### src/rtl/sample_capture_controller.sv
// Logic-analyzer acquisition front end: probe sync, sample-rate prescaler,
// trigger FSM and shift-pulse generation for the per-channel sample buffers.
module sample_capture_controller #(
  parameter int CHANNEL_COUNT    = 8,
  parameter int SAMPLE_BUFF_SIZE = 640,
  parameter int PRE_TRIG         = 64,
  parameter int DIV_WIDTH        = 16
) (
  input  logic                             clk,
  input  logic                             reset,
  input  logic [CHANNEL_COUNT-1:0]         chan_in,
  input  logic [DIV_WIDTH-1:0]             sample_div,
  input  logic [$clog2(CHANNEL_COUNT)-1:0] trig_chan,
  input  logic [1:0]                       trig_mode,
  input  logic                             arm,
  output logic                             shift,
  output logic [CHANNEL_COUNT-1:0]         s_in,
  output logic                             busy,
  output logic                             triggered,
  output logic                             done
);

  localparam int CW = $clog2(SAMPLE_BUFF_SIZE + 1);
  localparam logic [CW-1:0] PRE_C  = CW'(PRE_TRIG);
  localparam logic [CW-1:0] POST_N = CW'(SAMPLE_BUFF_SIZE - PRE_TRIG);

  typedef enum logic [2:0] {
    S_IDLE,
    S_PRE,
    S_ARMED,
    S_POST,
    S_DONE
  } state_e;

  state_e state_q, state_d;

  logic [CHANNEL_COUNT-1:0] sync1_q, sync2_q;
  logic [CHANNEL_COUNT-1:0] smp_q, smp_d;
  logic [DIV_WIDTH-1:0]     pcnt_q, pcnt_d;
  logic [CW-1:0]            scnt_q, scnt_d;
  logic                     prev_q, prev_d;
  logic                     pv_q, pv_d;
  logic                     trig_q, trig_d;
  logic                     shift_q, shift_d;

  logic run, last, tick, cur, fire;

  always_ff @(posedge clk or posedge reset) begin
    if (reset) begin
      state_q <= S_IDLE;
      sync1_q <= '0;
      sync2_q <= '0;
      smp_q   <= '0;
      pcnt_q  <= '0;
      scnt_q  <= '0;
      prev_q  <= 1'b0;
      pv_q    <= 1'b0;
      trig_q  <= 1'b0;
      shift_q <= 1'b0;
    end else begin
      state_q <= state_d;
      sync1_q <= chan_in;
      sync2_q <= sync1_q;
      smp_q   <= smp_d;
      pcnt_q  <= pcnt_d;
      scnt_q  <= scnt_d;
      prev_q  <= prev_d;
      pv_q    <= pv_d;
      trig_q  <= trig_d;
      shift_q <= shift_d;
    end
  end

  assign run  = (state_q == S_PRE) || (state_q == S_ARMED)
             || (state_q == S_POST);
  // The cycle carrying the final shift must not start another sample.
  assign last = (state_q == S_POST) && (scnt_q == POST_N);
  assign tick = run && !last && (pcnt_q >= sample_div);
  assign cur  = sync2_q[trig_chan];

  always_comb begin
    fire = 1'b0;
    unique case (trig_mode)
      2'b00:   fire = 1'b1;
      2'b01:   fire = pv_q & ~prev_q & cur;
      2'b10:   fire = pv_q & prev_q & ~cur;
      default: fire = pv_q & (prev_q ^ cur);
    endcase
  end

  always_comb begin
    state_d = state_q;
    smp_d   = smp_q;
    pcnt_d  = '0;
    scnt_d  = scnt_q;
    prev_d  = prev_q;
    pv_d    = pv_q;
    trig_d  = trig_q;
    shift_d = 1'b0;

    if (run) pcnt_d = tick ? '0 : pcnt_q + 1'b1;
    if (tick) begin
      shift_d = 1'b1;
      smp_d   = sync2_q;
    end

    unique case (state_q)
      S_IDLE, S_DONE: begin
        if (arm) begin
          state_d = (PRE_TRIG == 0) ? S_ARMED : S_PRE;
          scnt_d  = '0;
          pv_d    = 1'b0;
          trig_d  = 1'b0;
        end
      end
      S_PRE: begin
        if (tick) begin
          scnt_d = scnt_q + 1'b1;
          prev_d = cur;
          pv_d   = 1'b1;
          if (scnt_q + 1'b1 == PRE_C) state_d = S_ARMED;
        end
      end
      S_ARMED: begin
        if (tick) begin
          prev_d = cur;
          pv_d   = 1'b1;
          if (fire) begin
            state_d = S_POST;
            trig_d  = 1'b1;
            scnt_d  = CW'(1);
          end
        end
      end
      S_POST: begin
        if (tick) scnt_d = scnt_q + 1'b1;
        if (last) state_d = S_DONE;
      end
      default: state_d = S_IDLE;
    endcase
  end

  assign shift     = shift_q;
  assign s_in      = smp_q;
  assign busy      = run;
  assign triggered = trig_q;
  assign done      = (state_q == S_DONE);

endmodule

### config.mk
export PLATFORM = asap7
export DESIGN_NAME = sample_capture_controller
export DESIGN_NICKNAME = d
export VERILOG_FILES = /design/src/rtl/sample_capture_controller.sv
export SDC_FILE = /design/constraint.sdc
export NUM_CORES = 1
export LEC_CHECK = 0
export BUFFER_PORTS_ARGS = -buffer_cell BUFx2_ASAP7_75t_R
export CORE_MARGIN = 1
export CORE_UTILIZATION = 35
export CORNER = TC
export DETAILED_ROUTE_END_ITERATION = 10
export HOLD_SLACK_MARGIN = 15.0
export PLACE_DENSITY_LB_ADDON = 0.25
export SLEW_MARGIN = 20
export SYNTH_ARGS = -nofsm -noshare
export SYNTH_HDL_FRONTEND = slang
export SYNTH_SLANG_ARGS = --single-unit
### constraint.sdc
# times in ps, capacitances in fF
create_clock -name clk -period 370 [get_ports clk]
set_input_delay 92.5 -clock clk [delete_from_list [all_inputs] [get_ports clk]]
set_output_delay 92.5 -clock clk [all_outputs]
set_load 0.5 [all_outputs]
After elaboration in Yosys (flattened, before gate mapping)
Index checks and enable logic that the tools add are counted.
{"block": "op_classes", "add_sub_neg": 2, "magnitude_cmp": 2, "n_eq_ne": 16, "muxes": 24, "bitwise": 8, "n_reduce_logical": 19}
{"operator": "2-to-1 mux 10 bit", "n": 4}
{"operator": "2-to-1 mux 16 bit", "n": 2}
{"operator": "one-hot mux 10 bit (3 select lines)", "n": 1}
{"operator": "2-to-1 mux 3 bit", "n": 6}
{"operator": "adder 16 x 1 -> 16 bit (second input constant)", "n": 1}
{"operator": "greater-or-equal comparator 16 bit", "n": 1}
{"operator": "one-hot mux 3 bit (4 select lines)", "n": 1}
{"operator": "adder 10 x 1 -> 10 bit (second input constant)", "n": 1}
{"operator": "== test 10 bit (second input constant)", "n": 1}
{"operator": "== test 10 x 7 -> 1 bit (second input constant)", "n": 1}
{"operator": "!= test 2 bit (second input constant)", "n": 5}
{"operator": "== test 3 x 2 -> 1 bit (second input constant)", "n": 2}
{"operator": "2-to-1 mux 1 bit", "n": 6}
{"operator": "!= test 2 x 1 -> 1 bit (second input constant)", "n": 3}
{"operator": "AND reduction 6 bit", "n": 1}
{"operator": "OR reduction 2 bit", "n": 3}
{"operator": "bitwise AND 1 bit", "n": 5}
{"operator": "AND reduction 5 bit", "n": 1}
{"operator": "< comparator 3 x 4 -> 1 bit (second input constant)", "n": 1}
{"operator": "one-hot mux 1 bit (2 select lines)", "n": 2}
{"operator": "AND reduction 4 bit", "n": 1}
{"operator": "nonzero test 2 bit", "n": 2}
{"operator": "binary-select mux 1 bit (select 3 bit)", "n": 1}
{"operator": "== test 3 x 1 -> 1 bit (second input constant)", "n": 1}
{"operator": "other kinds (14)", "n": 18}
{"block": "totals", "register_bits": 57, "inputBits": 32, "out_inout_bits": 12, "wordCells": 81}

Logic depth before layout (Yosys ltp)
Gate-level depths: netlist of the first run.
{"block": "depth", "depth_word": 8, "ltp_mapped": 11, "ltp_nobuf": 8}

Worst setup path before layout of the first run
OpenSTA, ideal clock, no wires.
{"block": "synth_timing", "path_type": "register to register", "from": "reg pcnt_q[2]", "to": "reg pcnt_q[15]", "setup_time_ps": 18.5, "arrival_ps": 365.4, "required_time_ps": 351.5, "path_slack_ps": -13.9, "path_stages_with_launch": 8, "path_buffers": 0, "period_less_slack_ps": 383.9, "path_cell_list": "DFFASRHQNx1 OR5x1 OR5x1 OR3x1 OR3x1 OR3x1 XOR2x2 AND2x4"}
{"block": "synth_via", "elab_chain_cells": 4, "word_cells_on_any_way": 5, "cone_classes": "1 x add/sub; 1 x order compare; 2 x mux; 1 x reduce/logical"}
{"element": "start, declared", "line": "39", "source": "logic [DIV_WIDTH-1:0] pcnt_q, pcnt_d;"}
{"element": "start signal, assigned", "line": "65", "source": "pcnt_q <= pcnt_d;"}
{"element": "greater-or-equal comparator 16 bit", "line": "78", "source": "assign tick = run && !last && (pcnt_q >= sample_div);"}
{"element": "logical AND 1 bit", "line": "78"}
{"element": "2-to-1 mux 16 bit (*) (2 in a row)", "line": "101", "source": "if (run) pcnt_d = tick ? '0 : pcnt_q + 1'b1;"}
{"element": "named net pcnt_d[15]", "line": "39"}
The timed path passes the listed nets; every way through them passes the cells marked *.
A chain may end at the register's enable or synchronous reset.

Worst setup path in the final report of the first run
{"block": "layout_timing", "from": "reg pcnt_q[1]", "to": "reg pcnt_q[15]"}
Same word-level chain as after synthesis.

==> results.py, run 1 <==
metrics = {
    "route": {
        "via_per_inst": 6.05,
        "ant_nets": 0,
        "drtPass1Iterations": 4,
        "vias": 3181,
        "drt_iter0_markers": 87,
        "drcViolationCount": 0,
        "wl_per_cell_um": 1.57,
        "wl_um": 825,
    },
    "power": {
        "combPwrFrac_pct": 41.5,
        "ir_worst_vdd_mv": 5.33,
        "fin_total_pwr_mw": 0.535,
        "p_int_mw": 0.326,
        "power.density_mw_per_mm2": 9360,
        "p_sw_share_pct": 39.0,
        "p_clk_share_pct": 27.2,
        "power_frac_seq_pct": 31.3,
        "p_leak_nw": 43.4,
        "power_switching_mw": 0.209,
    },
    "floorplanning": {
        "ios": 44,
        "die_h_um": 13.3,
        "die_w_um": 13.3,
        "rows": 41,
        "dieArea_um2": 177,
        "core_area_um2": 124,
        "initial_core_util_pct": 36.0,
    },
    "layout": {
        "design_area_um2": 57.2,
        "final_util_pct": 46.0,
        "syn_to_final_growth_pct": 27.6,
        "diodes": 0,
        "layout-drive-gt1-share_pct": 37.4,
        "fill_cells": 651,
        "final_nets": 471,
        "stdcell_count": 526,
    },
    "grt": {
        "grt_pass1_wl_um": 1350,
        "grt_usage_pct": 5.91,
        "overflow": 0,
        "grt_pass1_vias": 3001,
        "grt_max_degree": 33,
    },
    "sta": {
        "skew_ps": 4.02,
        "hold_violations": 0,
        "layout_setup_ws_ps": 11.7,
        "maxSlewViolCount": 0,
        "rsz0062_at_grt": "no",
        "fmax_mhz": 2790,
        "slew_headroom_pct": 54.8,
        "worst_pin_slew_ps": 145,
        "setup_viol": 0,
        "fin_crit_ps": 358,
        "fin_tns_setup_ps": 0,
        "min_period_over_period_pct": 96.8,
        "hold_ws_ps": 29.7,
    },
    "worst_setup_path": {
        "crit_slowest_cell": "DFFASRHQNx1",
        "critPathArrivalTime_ps": 402,
        "critical_path.startpoint_type": "flip-flop",
        "critical_path_buf_inv_count": 0,
        "max_stage_delay_ps": 72,
        "crit_chain": "OR5x1, OR5x1, OR3x1, OR3x1, OR3x1, XOR2x2, AND2x4",
        "path_max_fanout": 4,
        "end_kind": "flip-flop",
        "crit_required_ps": 414,
        "path_common_cell": "OR3x1",
        "criticalPathCategory": "flip-flop to flip-flop",
        "cp_top_family": "simple AND/OR/NAND/NOR gates",
    },
    "hold_path": {
        "holdCritPathClass": "input port to flip-flop",
    },
    "clock_tree": {
        "cts_tree": "done",
        "clock_latency_ps": 61,
        "clk_pin_slew_ps": 22,
        "htree_levels": 3,
        "clkSinkCount": 57,
        "cts-buffers-inserted": 9,
        "cts_buffer_depth": 2,
        "clockRootBuffer": "BUFx4",
    },
    "placed_design": {
        "dp_slack_ps": -28.6,
        "io_buffers": 43,
        "dp_cells": 507,
        "place_area_um2": 55.1,
        "gp_congestion": 0.542,
        "hpwl_um": 642,
    },
    "synth": {
        "ys_top_cells_by_area": "DFFASRHQNx1 48%, NAND2x1 5.3%, AND3x1 4.1%",
        "ys_seq_elements": 57,
        "synthArstFlopShare_pct": 100,
        "postSynthAreaPerCell_um2": 0.148,
        "ys_top_cells_by_count": "57 x DFFASRHQNx1, 41 x INVx1, 27 x NAND2x1, 21 x AND3x1, 16 x OR3x1",
        "synth_top_area_cell": "DFFASRHQNx1",
        "synthFlopType": "DFFASRHQNx1",
        "synth_top_area_share_pct": 48.3,
        "syn_inst": 303,
        "yosys.cell_count.top_type": "DFFASRHQNx1",
        "synth.distinct_cells": 35,
        "ys_seq_area_share_pct": 48.3,
        "syn-cell-area_um2": 44.8,
        "synth_warnings": 1,
    },
    "flow_run": {
        "drv_cap": 0,
    },
    "outcome": {
        "status": "finished, final reports clean",
    },
}
worst register-to-register path, stage delays in order (launching register included):
cell         delay, ps
DFFASRHQNx1         72
OR5x1               57
OR5x1               49
OR3x1               38
OR3x1               37
OR3x1               35
XOR2x2              36
AND2x4              18
registers in the layout, indices dropped and copies added (netlist names):
register	flops
triggered	1
prev_q	1
pcnt_q	16
shift	1
scnt_q	10
s_in	8
sync1_q	8
pv_q	1
state_q	3
sync2_q	8
cells by family after synthesis:
family / count (synthesis) / share of synthesized area, %
compound gates: 60 / 16.2
simple gates: 122 / 25.2
other cells: 1 / 0.0977
buf+inv: 50 / 5.73
xor+xnor: 10 / 3.58
fa+ha+maj: 3 / 0.879
flops: 57 / 48.3
what timing repair did:
item | CTS | global route
setup endpoints to repair | 0 | 2
setup buffers | 0 | 3
hold buffers | 0 | 0
gates resized for setup | 0 | 1
routing by layer:
layer	wire length, um	track usage (%)
M3	395	11.4
M7	0	0
M5	40	2.69
M2	332	13.3
M4	57	1.83
M6	0	0
worst paths after layout:
kind	start	end	slack [ps]	depth (start not counted)
max	pcnt_q[1]	pcnt_q[15]	12	7
max in group asynchronous	reset	shift	217	3
min reg2reg	sync1_q[1]	sync2_q[1]	45	1
max reg2reg	pcnt_q[1]	pcnt_q[15]	12	7
min in group asynchronous	reset	sync1_q[3]	59	2
min	chan_in[0]	sync1_q[0]	30	1
power by group through the flow:
stage / clock, mW / sequential [mW] / combinational, mW
finish: 0.146 / 0.167 / 0.222
CTS: 0.149 / 0.168 / 0.222
global route: 0.155 / 0.169 / 0.232
floorplan: 0 / 0.169 / 0.175
global placement: 0 / 0.171 / 0.220
detailed placement: 0 / 0.171 / 0.221
cell type report:
cell class / instances / area (um^2) / share of cell area [%]
Clock inverter: 5 / 0.437 / 0.765
Tap cell: 82 / 2.39 / 4.18
Clock buffer: 11 / 1.33 / 2.32
Timing Repair Buffer: 78 / 6.43 / 11.3
Sequential cell: 57 / 21.6 / 37.8
Inverter: 41 / 1.84 / 3.21
Multi-Input combinational cell: 195 / 20.6 / 36.1
Tie cell: 57 / 2.49 / 4.36
placed cells by master (no fill, tap or decap), drive strengths merged, types with 13 or more instances in the layout:
cell	count
BUF	89
DFFASRHQN	57
NAND2	28
TIEHI	57
OR3	16
INV	46
AND3	21
OR2	13
NOR2	13
AND2	13
Note: power is estimated with default switching activity, not from simulation.
==> run 2: changes to the inputs <==
- ABC_AREA: not set -> 1
- SETUP_SLACK_MARGIN: not set -> 30.0
==> run 2 against run 1 <==
  * Area after synthesis is 23% higher
  * Clock power is 9.6% lower
  * Routed wire length is 19% higher
  * Clock skew is 0.53 ps higher
  * Sequential power is 5% higher
  * Combinational power is 45% higher
  * Register-to-register slack better by 24 ps
  * Critical path type unchanged
  * Global-route usage is 0.090 points higher
  * Sequential cell count stayed put
  * Cell area is 15% higher
  * Fmax is 7.3% higher
  * Utilization is 3.6 points lower
==> results.py, run 2 <==
metrics = {
    "synth": {
        "synth.distinct_cells": 30,
        "syn-cell-area_um2": 55.3,
        "synthArstFlopShare_pct": 100,
        "synthFlopType": "DFFASRHQNx1",
        "syn_inst": 422,
        "ys_seq_elements": 57,
        "yosys.cell_count.top_type": "INVx1",
        "synth_top_area_share_pct": 39.1,
        "synth_warnings": 1,
        "ys_top_cells_by_count": "75 x INVx1, 62 x NOR2x1, 57 x DFFASRHQNx1, 46 x NAND2x1, 40 x OAI21x1",
        "postSynthAreaPerCell_um2": 0.131,
        "ys_top_cells_by_area": "DFFASRHQNx1 39%, NOR2x1 9.8%, OAI21x1 8.4%",
        "ys_seq_area_share_pct": 39.1,
        "synth_top_area_cell": "DFFASRHQNx1",
    },
    "worst_setup_path": {
        "criticalPathCategory": "flip-flop to flip-flop",
        "critical_path.startpoint_type": "flip-flop",
        "path_common_cell": "INVx2",
        "startpoint": "state_q[0]",
        "cp.depth": 11,
        "end_kind": "flip-flop",
        "critPathArrivalTime_ps": 378,
        "critical_path_buf_inv_count": 4,
        "reg2reg_depth": 11,
        "path_max_fanout": 10,
        "endpoint": "scnt_q[7]",
        "cp_top_family": "simple AND/OR/NAND/NOR gates",
        "reg2reg_slack_ps": 36,
        "worst_r2r_endpoint": "scnt_q[7]",
        "crit_slowest_cell": "DFFASRHQNx1",
        "crit_chain": "BUFx3, AND3x4, NOR2x1, INVx2, NOR2x2, INVx2, OAI21x1, AOI21x1, BUFx6f, NAND3x1, NAND2x1",
        "r2r_start": "state_q[0]",
        "max_stage_delay_ps": 82,
        "crit_required_ps": 414,
    },
    "sta": {
        "fin_tns_setup_ps": 0,
        "worst_pin_slew_ps": 101,
        "fmax_mhz": 2990,
        "maxSlewViolCount": 0,
        "slew_headroom_pct": 68.4,
        "rsz0062_at_grt": "yes",
        "skew_ps": 4.56,
        "hold_ws_ps": 29.8,
        "fin_crit_ps": 334,
        "min_period_over_period_pct": 90.3,
        "setup_viol": 0,
        "hold_violations": 0,
    },
    "grt": {
        "grt_max_degree": 37,
        "grt_pass1_vias": 3581,
        "grt_pass1_wl_um": 1640,
        "overflow": 0,
        "grt_usage_pct": 6.00,
    },
    "clock_tree": {
        "htree_levels": 3,
        "cts_buffer_depth": 2,
        "clockRootBuffer": "BUFx4",
        "cts_hold_buf": 0,
        "cts_tree": "done",
        "clock_latency_ps": 62,
        "clk_pin_slew_ps": 21,
        "cts-buffers-inserted": 9,
        "clkSinkCount": 57,
    },
    "power": {
        "power.density_mw_per_mm2": 9520,
        "ir_worst_vdd_mv": 3.15,
        "p_leak_nw": 45.9,
    },
    "placed_design": {
        "hpwl_um": 759,
        "gp_congestion": 0.521,
        "place_area_um2": 63.5,
        "io_buffers": 43,
        "dp_cells": 610,
    },
    "floorplanning": {
        "die_w_um": 14.6,
        "rows": 46,
        "dieArea_um2": 212,
        "die_h_um": 14.6,
        "initial_core_util_pct": 35.5,
        "ios": 44,
        "core_area_um2": 156,
    },
    "layout": {
        "largest_register_ff_count": 16,
        "final_util_pct": 42.4,
        "final_nets": 572,
        "reg_top3": "pcnt_q (16), scnt_q (10)",
        "diodes": 0,
        "top_register": "pcnt_q",
        "design_area_um2": 66.0,
        "mostFrequentLayoutCell": "INVx1",
        "syn_to_final_growth_pct": 19.4,
        "stdcell_count": 637,
        "layout-drive-gt1-share_pct": 23.1,
        "mostFrequentLayoutCells": "73 x INVx1, 62 x NOR2x1, 57 x DFFASRHQNx1, 57 x TIEHIx1, 45 x NAND2x1",
    },
    "route": {
        "wl_per_cell_um": 1.54,
        "drtPass1Iterations": 2,
        "wl_um": 978,
        "vias": 3708,
        "drt_iter0_markers": 74,
        "via_per_inst": 5.82,
        "ant_nets": 0,
        "drcViolationCount": 0,
    },
    "hold_path": {
        "holdCritPathClass": "input port to flip-flop",
        "hold-path-cell-count": 1,
    },
    "outcome": {
        "status": "finished, final reports clean",
    },
    "flow_run": {
        "drv_cap": 0,
    },
}
run 2: worst min-delay path by stage:
stage          startpoint         end  slack, ps
3_5_place_dp   sync1_q[7]  sync2_q[7]         47
4_1_cts        chan_in[6]  sync1_q[6]         27
2_1_floorplan  sync1_q[0]  sync2_q[0]         47
5_1_grt        chan_in[6]  sync1_q[6]         24
6_report       chan_in[6]  sync1_q[6]         30
3_3_place_gp   sync1_q[1]  sync2_q[1]         47
run 2: kinds of logic (layout without fill, tap and decap cells):
group | Yosys count | count (layout) | synth area share [%]
flops | 57 | 57 | 39.1
compound gates | 92 | 92 | 18.5
other cells | 1 | 57 | 0.0792
xor+xnor | 7 | 7 | 2.03
simple gates | 173 | 173 | 31.5
buf+inv | 92 | 159 | 8.81
run 2: layout make-up:
cell class                 instances  area [um^2]
inverter                          80         3.66
fill                             838         89.6
sequential                        57         21.6
multi-input combinational        272         28.8
tap                               92         2.68
clock inverter                     5        0.365
tie                               57         2.49
clock buffer                      11         1.17
timing repair buffer              63         5.21
run 2: through the flow:
stage	worst slack, ps	total power, mW
2_1_floorplan	29.2	0.427
3_3_place_gp	9.22	0.477
3_5_place_dp	4.64	0.479
4_1_cts	31.3	0.610
5_1_grt	26.0	0.657
6_report	36.1	0.628
run 2: what timing repair did:
action / 4_1_cts / 5_1_grt
hold endpoints to repair: 0 / 0
setup buffers: 0 / 11
gates resized for setup: 0 / 1
endpoints found under the setup margin: 0 / 27
run 2: per-layer routing:
metal / up-vias / global-route usage [%] / routed length, um
M3: 138 / 11.6 / 479
M6: 0 / 0 / 0
M5: 0 / 2.15 / 48
M1: 1504 / - / -
M2: 2022 / 13.2 / 377
M7: - / 0 / 0
M4: 44 / 2.44 / 73
run 2: where the power goes:
group / leakage [nW] / total, mW / switching, mW / internal [mW]
sequential: 8.93 / 0.175 / 0.0244 / 0.151
combinational: 35.2 / 0.322 / 0.197 / 0.125
clock: 1.76 / 0.132 / 0.0711 / 0.0604
total: 45.9 / 0.628 / 0.292 / 0.336
==> run 3: changes to the inputs <==
- BUFFER_PORTS_ARGS: -buffer_cell BUFx2_ASAP7_75t_R -> not set
- DONT_BUFFER_PORTS: not set -> 1
==> run 3 against run 2 <==
  * Critical endpoint is now pcnt_q[15]
  * Critical path depth down 2
  * Utilization down 1.6 points
  * Clock-buffer cell count up 2
  * Register-to-register slack better by 9 ps
  * Die area unchanged
  * Sequential share of layout area up 1.3 points
  * Via count down 5.4%
  * Cell area down 3.9%
  * Cell count down 5.8%
  * Combinational power down 9.3%
==> results.py, run 3 (synthesized netlist as in run 2, its figures left out) <==
metrics = {
    "power": {
        "combPwrFrac_pct": 47.5,
        "ir_worst_vdd_mv": 2.30,
        "fin_total_pwr_mw": 0.615,
        "power_frac_seq_pct": 27.9,
        "p_sw_share_pct": 45.0,
        "power.density_mw_per_mm2": 9690,
        "p_clk_share_pct": 24.7,
        "p_int_mw": 0.338,
        "p_leak_nw": 43.4,
        "power_switching_mw": 0.277,
    },
    "layout": {
        "final_nets": 537,
        "mostFrequentLayoutCell": "INVx1",
        "largest_register_ff_count": 16,
        "layout-drive-gt1-share_pct": 17.5,
        "mostFrequentLayoutCells": "73 x INVx1, 62 x NOR2x1, 57 x DFFASRHQNx1, 57 x TIEHIx1, 45 x NAND2x1",
        "top_register": "pcnt_q",
        "diodes": 0,
        "reg_top3": "pcnt_q (16), scnt_q (10)",
        "fill_cells": 821,
        "final_util_pct": 40.8,
        "syn_to_final_growth_pct": 14.8,
        "stdcell_count": 600,
    },
    "clock_tree": {
        "clock_latency_ps": 62,
        "htree_levels": 3,
        "clkSinkCount": 57,
        "cts-buffers-inserted": 9,
        "clockRootBuffer": "BUFx4",
        "clk_pin_slew_ps": 20,
        "cts_tree": "done",
        "cts_buffer_depth": 2,
    },
    "floorplanning": {
        "ios": 44,
        "initial_core_util_pct": 35.5,
        "rows": 46,
        "die_w_um": 14.6,
        "dieArea_um2": 212,
        "die_h_um": 14.6,
        "core_area_um2": 156,
    },
    "sta": {
        "layout_setup_ws_ps": 45.1,
        "fin_tns_setup_ps": 0,
        "rsz0062_at_grt": "yes",
        "fmax_mhz": 3080,
        "maxSlewViolCount": 0,
        "fin_crit_ps": 325,
        "hold_violations": 0,
        "skew_ps": 3.85,
        "worst_pin_slew_ps": 144,
        "min_period_over_period_pct": 87.8,
        "setup_viol": 0,
        "slew_headroom_pct": 55.0,
    },
    "route": {
        "ant_nets": 0,
        "drt_iter0_markers": 86,
        "wl_per_cell_um": 1.59,
        "route.m4.wl_um": 66,
        "wl_um": 952,
        "wirelength_m2_um": 363,
        "via_per_inst": 5.85,
        "vias": 3508,
        "drtPass1Iterations": 4,
        "drcViolationCount": 0,
        "m3_wirelength_um": 463,
    },
    "worst_setup_path": {
        "critical_path.startpoint_type": "flip-flop",
        "crit_required_ps": 412,
        "max_stage_delay_ps": 77,
        "end_kind": "flip-flop",
        "crit_slowest_cell": "DFFASRHQNx1",
        "critPathArrivalTime_ps": 367,
        "path_max_fanout": 5,
        "crit_chain": "NOR2x1, NAND2x1, NOR3x1, NAND3x1, NOR2x1, AND4x1, INVx1, OAI21x1, AOI21x1",
        "criticalPathCategory": "flip-flop to flip-flop",
        "path_common_cell": "NOR2x1",
    },
    "outcome": {
        "status": "finished, final reports clean",
    },
    "grt": {
        "grt_max_degree": 33,
        "overflow": 0,
        "grt_pass1_vias": 3392,
        "grt_usage_pct": 5.89,
        "grt_pass1_wl_um": 1570,
    },
    "flow_run": {
        "drv_cap": 0,
    },
    "placed_design": {
        "gp_congestion": 0.534,
        "dp_cells": 568,
        "io_buffers": 0,
        "dp_slack_ps": 39.1,
        "hpwl_um": 737,
    },
    "hold_path": {
        "holdCritPathClass": "input port to flip-flop",
    },
}
[run 3: changes by cell type in the layout (fill, tap and decap cells not counted)]
cell / previous run / this run
BUFx6f: 5 / 1
BUFx2: 44 / 8
BUFx3: 14 / 18
INVx3: 5 / 0
INVx4: 2 / 3
BUFx8: 1 / 2
BUFx10: 0 / 2
[run 3: what timing repair did]
item	4_1_cts	5_1_grt
setup buffers	0	10
hold buffers	8	0
setup endpoints to repair	0	12
resized for setup	0	1
endpoints found under the hold margin	8	0
[run 3: layout make-up]
cell class                      instances  area (um^2)  area share, %
Clock buffer                           13         1.68           2.64
Clock inverter                          1       0.0875          0.138
Inverter                               80         3.66           5.77
Multi-Input combinational cell        272         28.8           45.4
Sequential cell                        57         21.6           34.1
Tap cell                               92         2.68           4.23
Tie cell                               57         2.49           3.93
Timing Repair Buffer                   28         2.42           3.82
[run 3: power by group through the flow]
stage / Sequential (mW) / Clock, mW / Combinational [mW]
after floorplan: 0.175 / 0 / 0.252
after global placement: 0.177 / 0 / 0.283
after detailed placement: 0.177 / 0 / 0.283
after CTS: 0.173 / 0.155 / 0.285
after global routing: 0.173 / 0.162 / 0.309
final: 0.171 / 0.152 / 0.292
[run 3: metrics by stage]
step	cell area (um^2)	hold WS (ps)
2_1_floorplan	57.9	46.6
3_5_place_dp	60.2	46.9
3_3_place_gp	60.2	46.9
5_1_grt	63.4	24.7
6_report	63.4	30.1
4_1_cts	62.5	28.2
[run 3: routing by layer]
metal | up-vias | GRT usage (%) | part of all wire [%]
M4 | 52 | 2.18 | 6.9
M7 | - | 0 | 0
M5 | 0 | 2.86 | 6.1
M1 | 1432 | - | -
M6 | 0 | 0 | 0
M2 | 1909 | 12.2 | 38
M3 | 115 | 11.6 | 49
[run 3: path summary, 6_finish.rpt]
check | startpoint | to | slack [ps] | cells past startpoint
hold reg to reg | sync1_q[7] | sync2_q[7] | 43 | 1
max in group asynchronous | reset | triggered | 235 | 2
setup / recovery | pcnt_q[1] | pcnt_q[15] | 45 | 9
setup reg to reg | pcnt_q[1] | pcnt_q[15] | 45 | 9
min in group asynchronous | reset | sync1_q[5] | 43 | 1
hold / removal | chan_in[3] | sync1_q[3] | 30 | 1
[run 3: worst max-delay path, delay by kind of cell, from the launching register on]
kind            cells  cell delay, ps
flops               1              77
simple gates        6             182
buf+inv             1              18
compound gates      2              26
